--- src/rtl/axi2fifo.sv ---
// AXI4-Lite slave that turns write/read transactions into request FIFO pushes and
// returns the matching response FIFO entries on B/R. Optional: AXI2FIFO_WSTRB_CHECK_EN.
module axi2fifo #(
  parameter int ADDR_W = 4
) (
  input  logic              clk_i,
  input  logic              reset_n_i,
  input  logic [ADDR_W-1:0] s_axi_awaddr_i,
  input  logic              s_axi_awvalid_i,
  output logic              s_axi_awready_o,
  input  logic [31:0]       s_axi_wdata_i,
  input  logic [3:0]        s_axi_wstrb_i,
  input  logic              s_axi_wvalid_i,
  output logic              s_axi_wready_o,
  output logic [1:0]        s_axi_bresp_o,
  output logic              s_axi_bvalid_o,
  input  logic              s_axi_bready_i,
  input  logic [ADDR_W-1:0] s_axi_araddr_i,
  input  logic              s_axi_arvalid_i,
  output logic              s_axi_arready_o,
  output logic [31:0]       s_axi_rdata_o,
  output logic [1:0]        s_axi_rresp_o,
  output logic              s_axi_rvalid_o,
  input  logic              s_axi_rready_i,
  input  logic              wr_req_full_i,
  output logic [1:0]        wr_req_data_o,
  output logic              wr_req_push_o,
  input  logic              wr_data_full_i,
  output logic [35:0]       wr_data_data_o,
  output logic              wr_data_push_o,
  input  logic              wr_resp_empty_i,
  input  logic [1:0]        wr_resp_data_i,
  output logic              wr_resp_pull_o,
  input  logic              rd_req_full_i,
  output logic [1:0]        rd_req_data_o,
  output logic              rd_req_push_o,
  input  logic              rd_resp_empty_i,
  input  logic [33:0]       rd_resp_data_i,
  output logic              rd_resp_pull_o
);

  typedef enum logic [1:0] {W_IDLE, W_PUSH, W_WAIT, W_RESP} w_state_t;
  typedef enum logic [1:0] {R_IDLE, R_PUSH, R_WAIT, R_DATA} r_state_t;

  // ---------------- write path ----------------
  w_state_t    w_state, w_next;
  logic        aw_cap, w_cap, aw_cap_n, w_cap_n;
  logic        awready_q, wready_q;
  logic [1:0]  waddr_q, waddr_sel, wcode_q, wcode_n;
  logic [35:0] wdat_q;
  logic [1:0]  bresp_q;
  logic        aw_hs, w_hs, wr_push, wr_pull;

  assign aw_hs     = s_axi_awvalid_i & awready_q;
  assign w_hs      = s_axi_wvalid_i & wready_q;
  assign wr_push   = (w_state == W_PUSH) & ~wr_req_full_i & ~wr_data_full_i;
  assign wr_pull   = (w_state == W_WAIT) & ~wr_resp_empty_i;
  assign waddr_sel = aw_hs ? s_axi_awaddr_i[3:2] : waddr_q;

  // Status writes keep their address code (2), which is also the access-error code.
  always_comb begin
    wcode_n = waddr_sel;
`ifdef AXI2FIFO_WSTRB_CHECK_EN
    if ((w_hs ? s_axi_wstrb_i : wdat_q[3:0]) != 4'hF) wcode_n = 2'd2;
`endif
  end

  always_comb begin
    w_next   = w_state;
    aw_cap_n = aw_cap;
    w_cap_n  = w_cap;
    case (w_state)
      W_IDLE: begin
        aw_cap_n = aw_cap | aw_hs;
        w_cap_n  = w_cap | w_hs;
        if (aw_cap_n && w_cap_n) w_next = W_PUSH;
      end
      W_PUSH: if (wr_push) w_next = W_WAIT;
      W_WAIT: if (wr_pull) w_next = W_RESP;
      W_RESP: if (s_axi_bready_i) begin
        w_next   = W_IDLE;
        aw_cap_n = 1'b0;
        w_cap_n  = 1'b0;
      end
      default: w_next = W_IDLE;
    endcase
  end

  // Readies are registered from next-state so they are low while in reset.
  always_ff @(posedge clk_i or negedge reset_n_i) begin
    if (!reset_n_i) begin
      w_state   <= W_IDLE;
      aw_cap    <= 1'b0;
      w_cap     <= 1'b0;
      awready_q <= 1'b0;
      wready_q  <= 1'b0;
      waddr_q   <= '0;
      wcode_q   <= '0;
      wdat_q    <= '0;
      bresp_q   <= '0;
    end else begin
      w_state   <= w_next;
      aw_cap    <= aw_cap_n;
      w_cap     <= w_cap_n;
      awready_q <= (w_next == W_IDLE) & ~aw_cap_n;
      wready_q  <= (w_next == W_IDLE) & ~w_cap_n;
      if (aw_hs) waddr_q <= s_axi_awaddr_i[3:2];
      if (w_hs) wdat_q <= {s_axi_wdata_i, s_axi_wstrb_i};
      if (w_state == W_IDLE && w_next == W_PUSH) wcode_q <= wcode_n;
      if (wr_pull) bresp_q <= wr_resp_data_i;
    end
  end

  assign s_axi_awready_o = awready_q;
  assign s_axi_wready_o  = wready_q;
  assign s_axi_bvalid_o  = (w_state == W_RESP);
  assign s_axi_bresp_o   = bresp_q;
  assign wr_req_data_o   = wcode_q;
  assign wr_req_push_o   = wr_push;
  assign wr_data_data_o  = wdat_q;
  assign wr_data_push_o  = wr_push;
  assign wr_resp_pull_o  = wr_pull;

  // ---------------- read path ----------------
  r_state_t    r_state, r_next;
  logic        arready_q;
  logic [1:0]  rcode_q;
  logic [31:0] rdata_q;
  logic [1:0]  rresp_q;
  logic        ar_hs, rd_push, rd_pull;

  assign ar_hs   = s_axi_arvalid_i & arready_q;
  assign rd_push = (r_state == R_PUSH) & ~rd_req_full_i;
  assign rd_pull = (r_state == R_WAIT) & ~rd_resp_empty_i;

  always_comb begin
    r_next = r_state;
    case (r_state)
      R_IDLE:  if (ar_hs) r_next = R_PUSH;
      R_PUSH:  if (rd_push) r_next = R_WAIT;
      R_WAIT:  if (rd_pull) r_next = R_DATA;
      R_DATA:  if (s_axi_rready_i) r_next = R_IDLE;
      default: r_next = R_IDLE;
    endcase
  end

  always_ff @(posedge clk_i or negedge reset_n_i) begin
    if (!reset_n_i) begin
      r_state   <= R_IDLE;
      arready_q <= 1'b0;
      rcode_q   <= '0;
      rdata_q   <= '0;
      rresp_q   <= '0;
    end else begin
      r_state   <= r_next;
      arready_q <= (r_next == R_IDLE);
      if (ar_hs) rcode_q <= s_axi_araddr_i[3:2];
      if (rd_pull) begin
        rdata_q <= rd_resp_data_i[33:2];
        rresp_q <= rd_resp_data_i[1:0];
      end
    end
  end

  assign s_axi_arready_o = arready_q;
  assign s_axi_rvalid_o  = (r_state == R_DATA);
  assign s_axi_rdata_o   = rdata_q;
  assign s_axi_rresp_o   = rresp_q;
  assign rd_req_data_o   = rcode_q;
  assign rd_req_push_o   = rd_push;
  assign rd_resp_pull_o  = rd_pull;

  // Only addr[3:2] is decoded; the remaining address bits are intentionally ignored.
  logic unused;
  assign unused = ^{s_axi_awaddr_i, s_axi_araddr_i};

endmodule

--- config.mk ---
export PLATFORM = asap7
export DESIGN_NAME = axi2fifo
export DESIGN_NICKNAME = d
export VERILOG_FILES = /design/src/rtl/axi2fifo.sv
export SDC_FILE = /design/constraint.sdc
export NUM_CORES = 1
export LEC_CHECK = 0
export BUFFER_PORTS_ARGS = -buffer_cell BUFx2_ASAP7_75t_R
export CORE_MARGIN = 1.5
export CORE_UTILIZATION = 30
export CORNER = BC
export CTS_CLUSTER_SIZE = 8
export DETAILED_ROUTE_END_ITERATION = 6
export PLACE_DENSITY = 0.57
export SLEW_MARGIN = 20
export SYNTH_ARGS = -nofsm -noshare
export SYNTH_HDL_FRONTEND = slang
export SYNTH_SLANG_ARGS = --single-unit
--- constraint.sdc ---
# times in ps, capacitances in fF
create_clock -name clk_i -period 200 [get_ports clk_i]
set_clock_uncertainty 15 [all_clocks]
set_input_delay 30 -clock clk_i [delete_from_list [all_inputs] [get_ports clk_i]]
set_output_delay 30 -clock clk_i [all_outputs]
set_load 1 [all_outputs]
==> results of run 1 <==
## metrics by stage
step | hold WS, ps | cells
after detailed placement | 22.79 | 751
after global placement | 22.98 | 751
final | 1.976 | 966
after floorplan | -1.904 | 488
after CTS | -12.57 | 932
after global routing | -0.5180 | 966
## synth_stat cells
library cell   n  area (µm²)
NAND2x1        6      0.5249
OR3x1          6      0.5249
AO221x1        1      0.1458
AO21x2         9      0.9185
OA211x2        3      0.3499
BUFx3          7      0.6124
AO32x1         2      0.2333
NOR2x1        39       3.412
INVx1         92       4.024
AND4x1         2      0.2041
BUFx12f        2      0.5249
DFFASRHQNx1   87       32.98
AO22x1         2      0.2624
AND2x2         4      0.3499
NOR3x1         1      0.1604
BUFx2          8      0.5832
AND3x1        39       3.412
TIEHIx1        1     0.04374
OA21x2         6      0.6124
OAI21x1        1      0.1166
OR2x2          4      0.3499
INVx2          3      0.1750
AO21x1        72       6.299
BUFx6f         5      0.7290
## power groups by stage
stage	Combinational (mW)	Clock, mW	Sequential, mW
final	1.70	0.413	1.28
after floorplan	1.01	0	1.28
after CTS	1.63	0.423	1.28
after detailed placement	1.46	0	1.30
after global placement	1.45	0	1.30
after global routing	1.80	0.443	1.30
## what timing repair did
action | 4_1_cts | 5_1_grt
hold buffers | 157 | 28
pin swaps | 2 | 2
setup buffers | 8 | 6
setup endpoints to repair | 6 | 6
gates cloned | 1 | 0
endpoints found under the hold margin | 98 | 18
gates resized for setup | 11 | 10
## how the worst max path moves through the flow
stage | from | end | slack [ps]
3_5_place_dp | w_state[0]$_DFF_PN0_ | wr_resp_pull_o | 23
6_report | w_state[0]$_DFF_PN0_ | wr_data_push_o | -23
3_3_place_gp | w_state[0]$_DFF_PN0_ | wr_resp_pull_o | 23
4_1_cts | w_state[0]$_DFF_PN0_ | wr_data_push_o | -26
2_1_floorplan | r_state[1]$_DFF_PN0_ | rd_resp_pull_o | 24
5_1_grt | w_state[0]$_DFF_PN0_ | wr_req_push_o | -30
## layout by cell type, fill, tap and decap left out
cell and n:
BUFx2 353, INVx1 88, DFFASRHQNx1 87, TIEHIx1 87, AO21x1 72, AND3x1 38, NOR2x1 38, BUFx3 28
BUFx4 10, AO21x2 9, INVx2 6, NAND2x1 6, OA21x2 6, OR3x1 5, AND2x2 4, OR2x2 4
BUFx6f 4, OA211x2 3, INVx3 2, AO22x1 2, AND4x1 2, AO32x1 2, BUFx12 2, NOR2x2 1
AND3x4 1, OR3x2 1, AO221x1 1, NOR3x1 1, OAI21x1 1, INVx4 1, BUFx12f 1
## cell type report
| class | count | area, µm² | area share, % |
|---|---|---|---|
| multi-input cells | 197 | 18.06 | 19.48 |
| repair buffers | 385 | 28.99 | 31.26 |
| clock inverters | 2 | 0.1604 | 0.1730 |
| inverters | 95 | 4.272 | 4.608 |
| well taps | 100 | 2.916 | 3.145 |
| tie cells | 87 | 3.805 | 4.104 |
| flip-flops and latches | 87 | 32.98 | 35.57 |
| clock buffers | 13 | 1.531 | 1.651 |
## state kept, by name, indices dropped and copies added, names as in the netlist
signal	flops
wr_data_data_o	36
s_axi_rdata_o	32
r_state	2
rd_req_data_o	2
s_axi_bresp_o	2
s_axi_rresp_o	2
w_state	2
waddr_q	2
wr_req_data_o	2
aw_cap	1
s_axi_arready_o	1
s_axi_awready_o	1
s_axi_wready_o	1
w_cap	1
## logic make-up after synthesis
family / share of synthesized area (%)
simple gates: 15.53
buf+inv: 11.55
compound gates: 15.53
flops: 57.31
other cells: 0.07601
## worst max-delay path: stages (launching register included)
cell and delay, ps:
DFFASRHQNx1 52, BUFx3 19, OR3x1 21, OR2x2 19, INVx2 6, BUFx3 12
## layer usage
| layer | share of wire, % | vias up | GRT usage, % |
|---|---|---|---|
| M1 | - | 2080 | - |
| M2 | 38 | 2832 | 15.43 |
| M3 | 45 | 370 | 12.87 |
| M4 | 12 | 79 | 3.256 |
| M5 | 4.8 | 0 | 2.637 |
| M6 | 0 | 0 | 0 |
| M7 | 0 | - | 0 |
==> impl_metrics.json, run 1 <==
{
  "overflow": 0,
  "antenna-diode-count": 0,
  "yosysWarnings": 1,
  "final-max-slew-violation-count": 0,
  "dp_hpwl_mm": 1.112,
  "drtAntennaViolNets": 0,
  "ys_ff_latch": 87,
  "place_ws_ps": 23.04,
  "grt_max_degree": 37,
  "clock-sinks": 87,
  "synth_cells": 402,
  "cts.clk_slew.worst_paths_ps": 20,
  "failed_checks": "negative setup slack",
  "rows": 50,
  "synth-seq-area-share_pct": 57.31,
  "grt_usage_pct": 6.948,
  "ys_types": 24,
  "p_int_mw": 2.228,
  "hold_path.class": "in2async",
  "initial_core_util_pct": 30.84,
  "critPathArrivalTime_ps": 178,
  "cts_tree": "built",
  "vias_per_cell": 5.550,
  "fin_setup_tns_ps": -65.30,
  "p_switching_mw": 1.167,
  "worst_ep_required_time_ps": 155,
  "areaGrowthSynthToFinish_pct": 61.11,
  "endpoint_kind": "primary output",
  "period_needed_ps": 222.8,
  "htree_num_levels": 3,
  "grt_pass1_wl_mm": 2.553,
  "grt_pass1_vias": 5123,
  "path_class": "reg2out",
  "placed_area_um2": 75.68,
  "routedWlPerCell_um": 1.725,
  "port_buffers": 173,
  "wl_m2_um": 636,
  "combPwrFrac_pct": 50.1,
  "reg2reg_from": "r_state[0]$_DFF_PN0_",
  "power_frac_seq_pct": 37.7,
  "cellLeakagePower_nw": 43.24,
  "fp.dieW_um": 16.85,
  "ios": 178,
  "drt-total-wl_mm": 1.666,
  "syn-cell-area_um2": 57.55,
  "layout-drive-gt1-share_pct": 50.35,
  "p_clk_share_pct": 12.2,
  "m4_length_um": 202,
  "num_vias": 5361,
  "ir_worst_vdd_mv": 6.356,
  "avgSynthCellArea_um2": 0.1432,
  "swShare_pct": 34.37,
  "fin_nets": 954,
  "grt_setup_unrepaired": "yes",
  "first_pass_iters": 4,
  "layout_setup_ws_ps": -22.81,
  "status": "complete, but fails checks",
  "final_util_pct": 49.68,
  "power.total_mw": 3.394,
  "start_kind": "flop",
  "reg2reg_to": "s_axi_rdata_o[10]$_DFFE_PN0P_",
  "regToRegSetupSlack_ps": 8,
  "setup_viol": 4,
  "die-area_um2": 283.9,
  "hold_viol": 0,
  "dr_wl_m3_um": 747,
  "finish.instance_area_um2": 92.71,
  "drc": 0,
  "cts_inserted_buffers": 9,
  "core_area_um2": 186.6,
  "clock_latency_ps": 47,
  "maxClockFrequency_ghz": 4.488,
  "root_buffer": "BUFx4",
  "r2r_cells": 7,
  "p_per_area_mw_per_mm2": 36610,
  "fin_crit_sh_pct": 111.4,
  "worstPathMaxFanout": 4,
  "n_fill_cell": 985,
  "cts_buffer_depth": 2,
  "finalWeightedCongestion": 0.5563,
  "slew_headroom_pct": 76.37,
  "tightest_slew_ps": 75.60,
  "cap_violations": 0,
  "die_h_um": 16.85,
  "drtIter0Drc": 150
}
No activity file was read; power rests on OpenSTA's default activity.
==> run 2: changes to the inputs <==
--- a/config.mk
+++ b/config.mk
@@ -11,6 +11,7 @@
 export CORNER = BC
 export CTS_CLUSTER_SIZE = 8
 export DETAILED_ROUTE_END_ITERATION = 6
+export HOLD_SLACK_MARGIN = 6.0
 export PLACE_DENSITY = 0.57
 export SLEW_MARGIN = 20
 export SYNTH_ARGS = -nofsm -noshare
==> run 2 against run 1 <==
Net effect: the run still ends with negative setup slack unresolved; core utilization grew 1.5 points; cell area grew 3.1%; die area is the same; sequential share of layout area shrank 1.1 points; sequential power is essentially flat; clock power is essentially flat; setup slack gained 0.91 ps; largest power group unchanged.
==> impl_metrics.json, run 2 (synthesized netlist as in run 1, its figures left out) <==
{
  "fp.dieW_um": 16.85,
  "drt-total-wl_mm": 1.676,
  "initial_core_util_pct": 30.84,
  "overflow": 0,
  "num_vias": 5464,
  "cts_inserted_buffers": 9,
  "grt_max_degree": 37,
  "crit_top_cell": "BUFx3",
  "critPathArrivalTime_ps": 177,
  "r2r_cells": 6,
  "die_h_um": 16.85,
  "hold_viol": 0,
  "largest_reg_flops": 36,
  "root_buffer": "BUFx4",
  "cp_slowest_cell": "DFFASRHQNx1",
  "clock_latency_ps": 47,
  "dp_hpwl_mm": 1.112,
  "clock-sinks": 87,
  "die-area_um2": 283.9,
  "cts_buffer_depth": 2,
  "final_common_cell": "BUFx2",
  "critPathMaxStageDelay_ps": 52,
  "worstPathMaxFanout": 4,
  "final-max-slew-violation-count": 0,
  "regToRegSetupSlack_ps": 8,
  "core_area_um2": 186.6,
  "p_per_area_mw_per_mm2": 37450,
  "dp_cells": 751,
  "endpoint_kind": "primary output",
  "critPathLaunch": "w_state[0]$_DFF_PN0_",
  "fin_nets": 988,
  "htree_num_levels": 3,
  "reg2reg_from": "r_state[1]$_DFF_PN0_",
  "rows": 50,
  "hold_path.class": "in2reg",
  "setup_viol": 3,
  "drtAntennaViolNets": 0,
  "instances_no_fill": 1000,
  "path_class": "reg2out",
  "worstPathCellList": "BUFx3, OR3x1, OR2x2, INVx2, BUFx3",
  "ir_worst_vdd_mv": 6.881,
  "period_needed_ps": 221.9,
  "grt_pass1_wl_mm": 2.538,
  "drtIter0Drc": 96,
  "drc": 0,
  "areaGrowthSynthToFinish_pct": 66.05,
  "layout-drive-gt1-share_pct": 52.22,
  "worst_ep_required_time_ps": 155,
  "antenna-diode-count": 0,
  "failed_checks": "negative setup slack",
  "cts.clk_slew.worst_paths_ps": 19,
  "ios": 178,
  "cellLeakagePower_nw": 45.16,
  "mostFrequentLayoutCells": "386 x BUFx2, 88 x INVx1, 87 x DFFASRHQNx1, 87 x TIEHIx1, 72 x AO21x1",
  "grt_pass1_vias": 5168,
  "finalWeightedCongestion": 0.5563,
  "cts_tree": "built",
  "status": "complete, but fails checks",
  "layout_setup_ws_ps": -21.90,
  "grt_setup_unrepaired": "yes",
  "fin_crit_sh_pct": 110.9,
  "reg2reg_to": "s_axi_rdata_o[23]$_DFFE_PN0P_",
  "start_kind": "flop",
  "cap_violations": 0,
  "endpoint": "wr_data_push_o",
  "grt_usage_pct": 6.883,
  "maxClockFrequency_ghz": 4.507,
  "final_util_pct": 51.20,
  "vias_per_cell": 5.464,
  "routedWlPerCell_um": 1.676,
  "first_pass_iters": 4,
  "slew_headroom_pct": 76.48,
  "port_buffers": 173,
  "tightest_slew_ps": 75.26
}
## run 2: per-layer routing
metal | GRT usage [%] | routed length, µm
M7 | 0 | 0
M6 | 0 | 0
M5 | 2.808 | 75
M4 | 3.338 | 202
M3 | 12.45 | 755
M2 | 15.37 | 643
## run 2: timing repair
item / 4_1_cts / 5_1_grt
cloned: 1 / 1
setup buffers: 8 / 6
hold endpoints to repair: 102 / 36
hold buffers: 157 / 61
pin swaps: 2 / 3
endpoints found under the setup margin: 6 / 21
resized for setup: 11 / 19
## run 2: final cells by class
class	count	area, µm²
clock inverters	2	0.1604
clock buffers	13	1.531
fillers	983	91.07
repair buffers	419	31.83
inverters	95	4.272
multi-input cells	197	18.06
flip-flops and latches	87	32.98
tie cells	87	3.805
well taps	100	2.916
## run 2: report_power, final
part / leakage (nW) / switching (mW) / internal [mW] / total, mW
Sequential: 9.95 / 0.181 / 1.10 / 1.28
Clock: 1.34 / 0.220 / 0.193 / 0.413
Combinational: 33.9 / 0.805 / 1.08 / 1.88
## run 2: worst min path at each step
stage / end / cells past startpoint / slack, ps / start
finish: wr_data_data_o[5]$_DFFE_PN0P_ / 3 / 8 / s_axi_wvalid_i
global route: wr_req_data_o[0]$_DFFE_PN0P_ / 4 / 7 / s_axi_awaddr_i[2]
CTS: wr_data_data_o[28]$_DFFE_PN0P_ / 3 / -14 / s_axi_wdata_i[24]
detailed placement: s_axi_rdata_o[29]$_DFFE_PN0P_ / 1 / 23 / reset_n_i
global placement: s_axi_rdata_o[29]$_DFFE_PN0P_ / 1 / 23 / reset_n_i
floorplan: aw_cap$_DFF_PN0_ / 0 / -2 / reset_n_i
## run 2: through the flow
step	setup TNS, ps	instance area [µm²]	total power [mW]	setup slack (ps)	hold slack [ps]
after floorplan	0	61.31	2.290	24.41	-1.904
after global placement	0	75.68	2.746	23.06	22.98
after detailed placement	0	75.68	2.762	23.04	22.79
after CTS	-78.86	89.91	3.464	-25.84	-14.09
after global routing	-96.65	95.56	3.727	-30.63	7.089
final	-63.64	95.56	3.579	-21.90	8.343
## run 2: critical path: cells and delay by family, from the launching register on
family	cells	cell delay (ps)
buffers and inverters	3	38
flip-flops	1	52
AND/OR/NAND/NOR	2	39
==> run 3: changes to the inputs <==
--- a/config.mk
+++ b/config.mk
@@ -6,13 +6,15 @@
 export NUM_CORES = 1
 export LEC_CHECK = 0
 export BUFFER_PORTS_ARGS = -buffer_cell BUFx2_ASAP7_75t_R
+export CAP_MARGIN = 40
 export CORE_MARGIN = 1.5
 export CORE_UTILIZATION = 30
 export CORNER = BC
 export CTS_CLUSTER_SIZE = 8
 export DETAILED_ROUTE_END_ITERATION = 6
 export HOLD_SLACK_MARGIN = 6.0
-export PLACE_DENSITY = 0.57
+export PLACE_DENSITY = 0.58
+export SKIP_LAST_GASP = 1
 export SLEW_MARGIN = 20
 export SYNTH_ARGS = -nofsm -noshare
 export SYNTH_HDL_FRONTEND = slang
==> constraint.sdc (replaced) <==
# times in ps, capacitances in fF
create_clock -name clk_i -period 180 [get_ports clk_i]
set_clock_uncertainty 15 [all_clocks]
set_input_delay 27 -clock clk_i [delete_from_list [all_inputs] [get_ports clk_i]]
set_output_delay 27 -clock clk_i [all_outputs]
set_load 1 [all_outputs]
==> run 3 against run 2 <==
Net effect: largest cell class is now non-clock buffers; sequential power is 11% higher; highest routed layer unchanged; core utilization grew 0.88 points; the flow still finishes with violations (negative setup slack); worst hold slack about the same.
==> impl_metrics.json, run 3 (synthesized netlist as in run 1, its figures left out) <==
{
  "status": "complete, but fails checks",
  "failed_checks": "negative setup slack",
  "drc": 0,
  "hold_path_depth": 5,
  "cts_tree": "built",
  "drtIter0Drc": 73,
  "num_vias": 5663,
  "root_buffer": "BUFx4",
  "routedWlPerCell_um": 1.721,
  "tightest_slew_ps": 58.20,
  "place_ws_ps": 10.02,
  "cts_buffer_depth": 2,
  "layout_setup_ws_ps": -23.29,
  "m4_length_um": 203,
  "endpoint_kind": "primary output",
  "period_needed_ps": 203.3,
  "vias_per_cell": 5.574,
  "dr_wl_m3_um": 827,
  "fin_nets": 1004,
  "maxClockFrequency_ghz": 4.919,
  "grt_pass1_vias": 5170,
  "ir_worst_vdd_mv": 8.853,
  "ios": 178,
  "combPwrFrac_pct": 51.1,
  "power_frac_seq_pct": 36.5,
  "grt_pass1_wl_mm": 2.544,
  "hold_viol": 0,
  "antenna-diode-count": 0,
  "overflow": 0,
  "p_switching_mw": 1.327,
  "wl_m2_um": 643,
  "cts_inserted_buffers": 9,
  "final-max-slew-violation-count": 0,
  "final_common_cell": "BUFx2",
  "finalWeightedCongestion": 0.5583,
  "fin_setup_tns_ps": -83.17,
  "critPathArrivalTime_ps": 161,
  "finish.instance_area_um2": 97.20,
  "grt_max_degree": 28,
  "htree_num_levels": 3,
  "port_buffers": 173,
  "cts.clk_slew.worst_paths_ps": 19,
  "worst_ep_required_time_ps": 138,
  "p_per_area_mw_per_mm2": 39990,
  "first_pass_iters": 4,
  "layout-drive-gt1-share_pct": 53.06,
  "p_int_mw": 2.560,
  "cellLeakagePower_nw": 46.54,
  "r2r_cells": 6,
  "areaGrowthSynthToFinish_pct": 68.91,
  "slew_headroom_pct": 81.81,
  "clock_latency_ps": 48,
  "grt_usage_pct": 6.895,
  "initial_core_util_pct": 30.84,
  "die_h_um": 16.85,
  "clock-sinks": 87,
  "fin_hold_ws_ps": 8.324,
  "dp_hpwl_mm": 1.123,
  "cap_violations": 0,
  "drt-total-wl_mm": 1.749,
  "mostFrequentLayoutCells": "392 x BUFx2, 88 x INVx1, 87 x DFFASRHQNx1, 87 x TIEHIx1, 72 x AO21x1",
  "drtAntennaViolNets": 0,
  "start_kind": "flop",
  "swShare_pct": 34.14,
  "hold_path.class": "in2reg",
  "worstPathMaxFanout": 3,
  "die-area_um2": 283.9,
  "core_area_um2": 186.6,
  "path_class": "reg2out",
  "top_layer": "M5",
  "fp.dieW_um": 16.85,
  "placed_area_um2": 76.38,
  "grt_setup_unrepaired": "yes",
  "setup_viol": 7,
  "p_clk_share_pct": 12.3,
  "largest_reg_flops": 36,
  "power.total_mw": 3.887,
  "fin_crit_sh_pct": 112.9,
  "rows": 50
}
-- run 3: changes by cell type in the layout (fill, tap and decap cells not counted), moves of 3 or more --
cell and delta:
BUFx6f +4, BUFx3 +6, BUFx8 +3, BUFx2 +6
-- run 3: cell type report --
class	instances	area, µm²
clock buffers	13	1.677
clock inverters	2	0.1458
fillers	932	89.42
inverters	95	4.272
multi-input cells	197	18.11
flip-flops and latches	87	32.98
well taps	100	2.916
tie cells	87	3.805
repair buffers	435	33.30
-- run 3: power by group through the flow --
stage / combinational, mW / sequential [mW] / clock, mW
2_1_floorplan: 1.12 / 1.43 / 0
3_3_place_gp: 1.64 / 1.43 / 0
3_5_place_dp: 1.65 / 1.44 / 0
4_1_cts: 1.87 / 1.42 / 0.491
5_1_grt: 2.08 / 1.44 / 0.509
6_report: 1.99 / 1.42 / 0.480
-- run 3: layer usage --
layer / global-route usage [%] / up-vias
M1: - / 2180
M5: 2.423 / 0
M3: 13.33 / 434
M4: 3.076 / 92
M2: 14.95 / 2957
M6: 0 / 0
M7: 0 / -
-- run 3: timing repair --
item / in CTS / in global routing
setup buffers: 14 / 3
setup endpoints to repair: 8 / 41
pin swaps: 4 / 5
endpoints found under the hold margin: 173 / 56
hold buffers: 158 / 68
cloned: 0 / 2
gates resized for setup: 15 / 12
-- run 3: final timing paths --
check                                             start                        endpoint  slack, ps
max in group asynchronous                     reset_n_i   wr_data_data_o[8]$_DFFE_PN0P_        112
hold / removal                        s_axi_wdata_i[27]  wr_data_data_o[31]$_DFFE_PN0P_          8
hold reg to reg            wr_req_data_o[0]$_DFFE_PN0P_    wr_req_data_o[0]$_DFFE_PN0P_         32
setup reg to reg               s_axi_wready_o$_DFF_PN0_  wr_data_data_o[10]$_DFFE_PN0P_        0.9
min in group asynchronous                     reset_n_i    s_axi_rresp_o[0]$_DFFE_PN0P_         15
setup / recovery                   w_state[0]$_DFF_PN0_                   wr_req_push_o        -23
-- run 3: stage by stage --
stage | util (%) | cells
after global routing | 52.09 | 1016
after global placement | 40.93 | 757
final | 52.09 | 1016
after CTS | 48.95 | 943
after floorplan | - | 488
after detailed placement | 40.93 | 757
-- run 3: critical path, cell delays in order (launching register included) --
cell	delay, ps
DFFASRHQNx1	51
OR3x1	26
OR2x2	18
INVx2	6
BUFx3	12
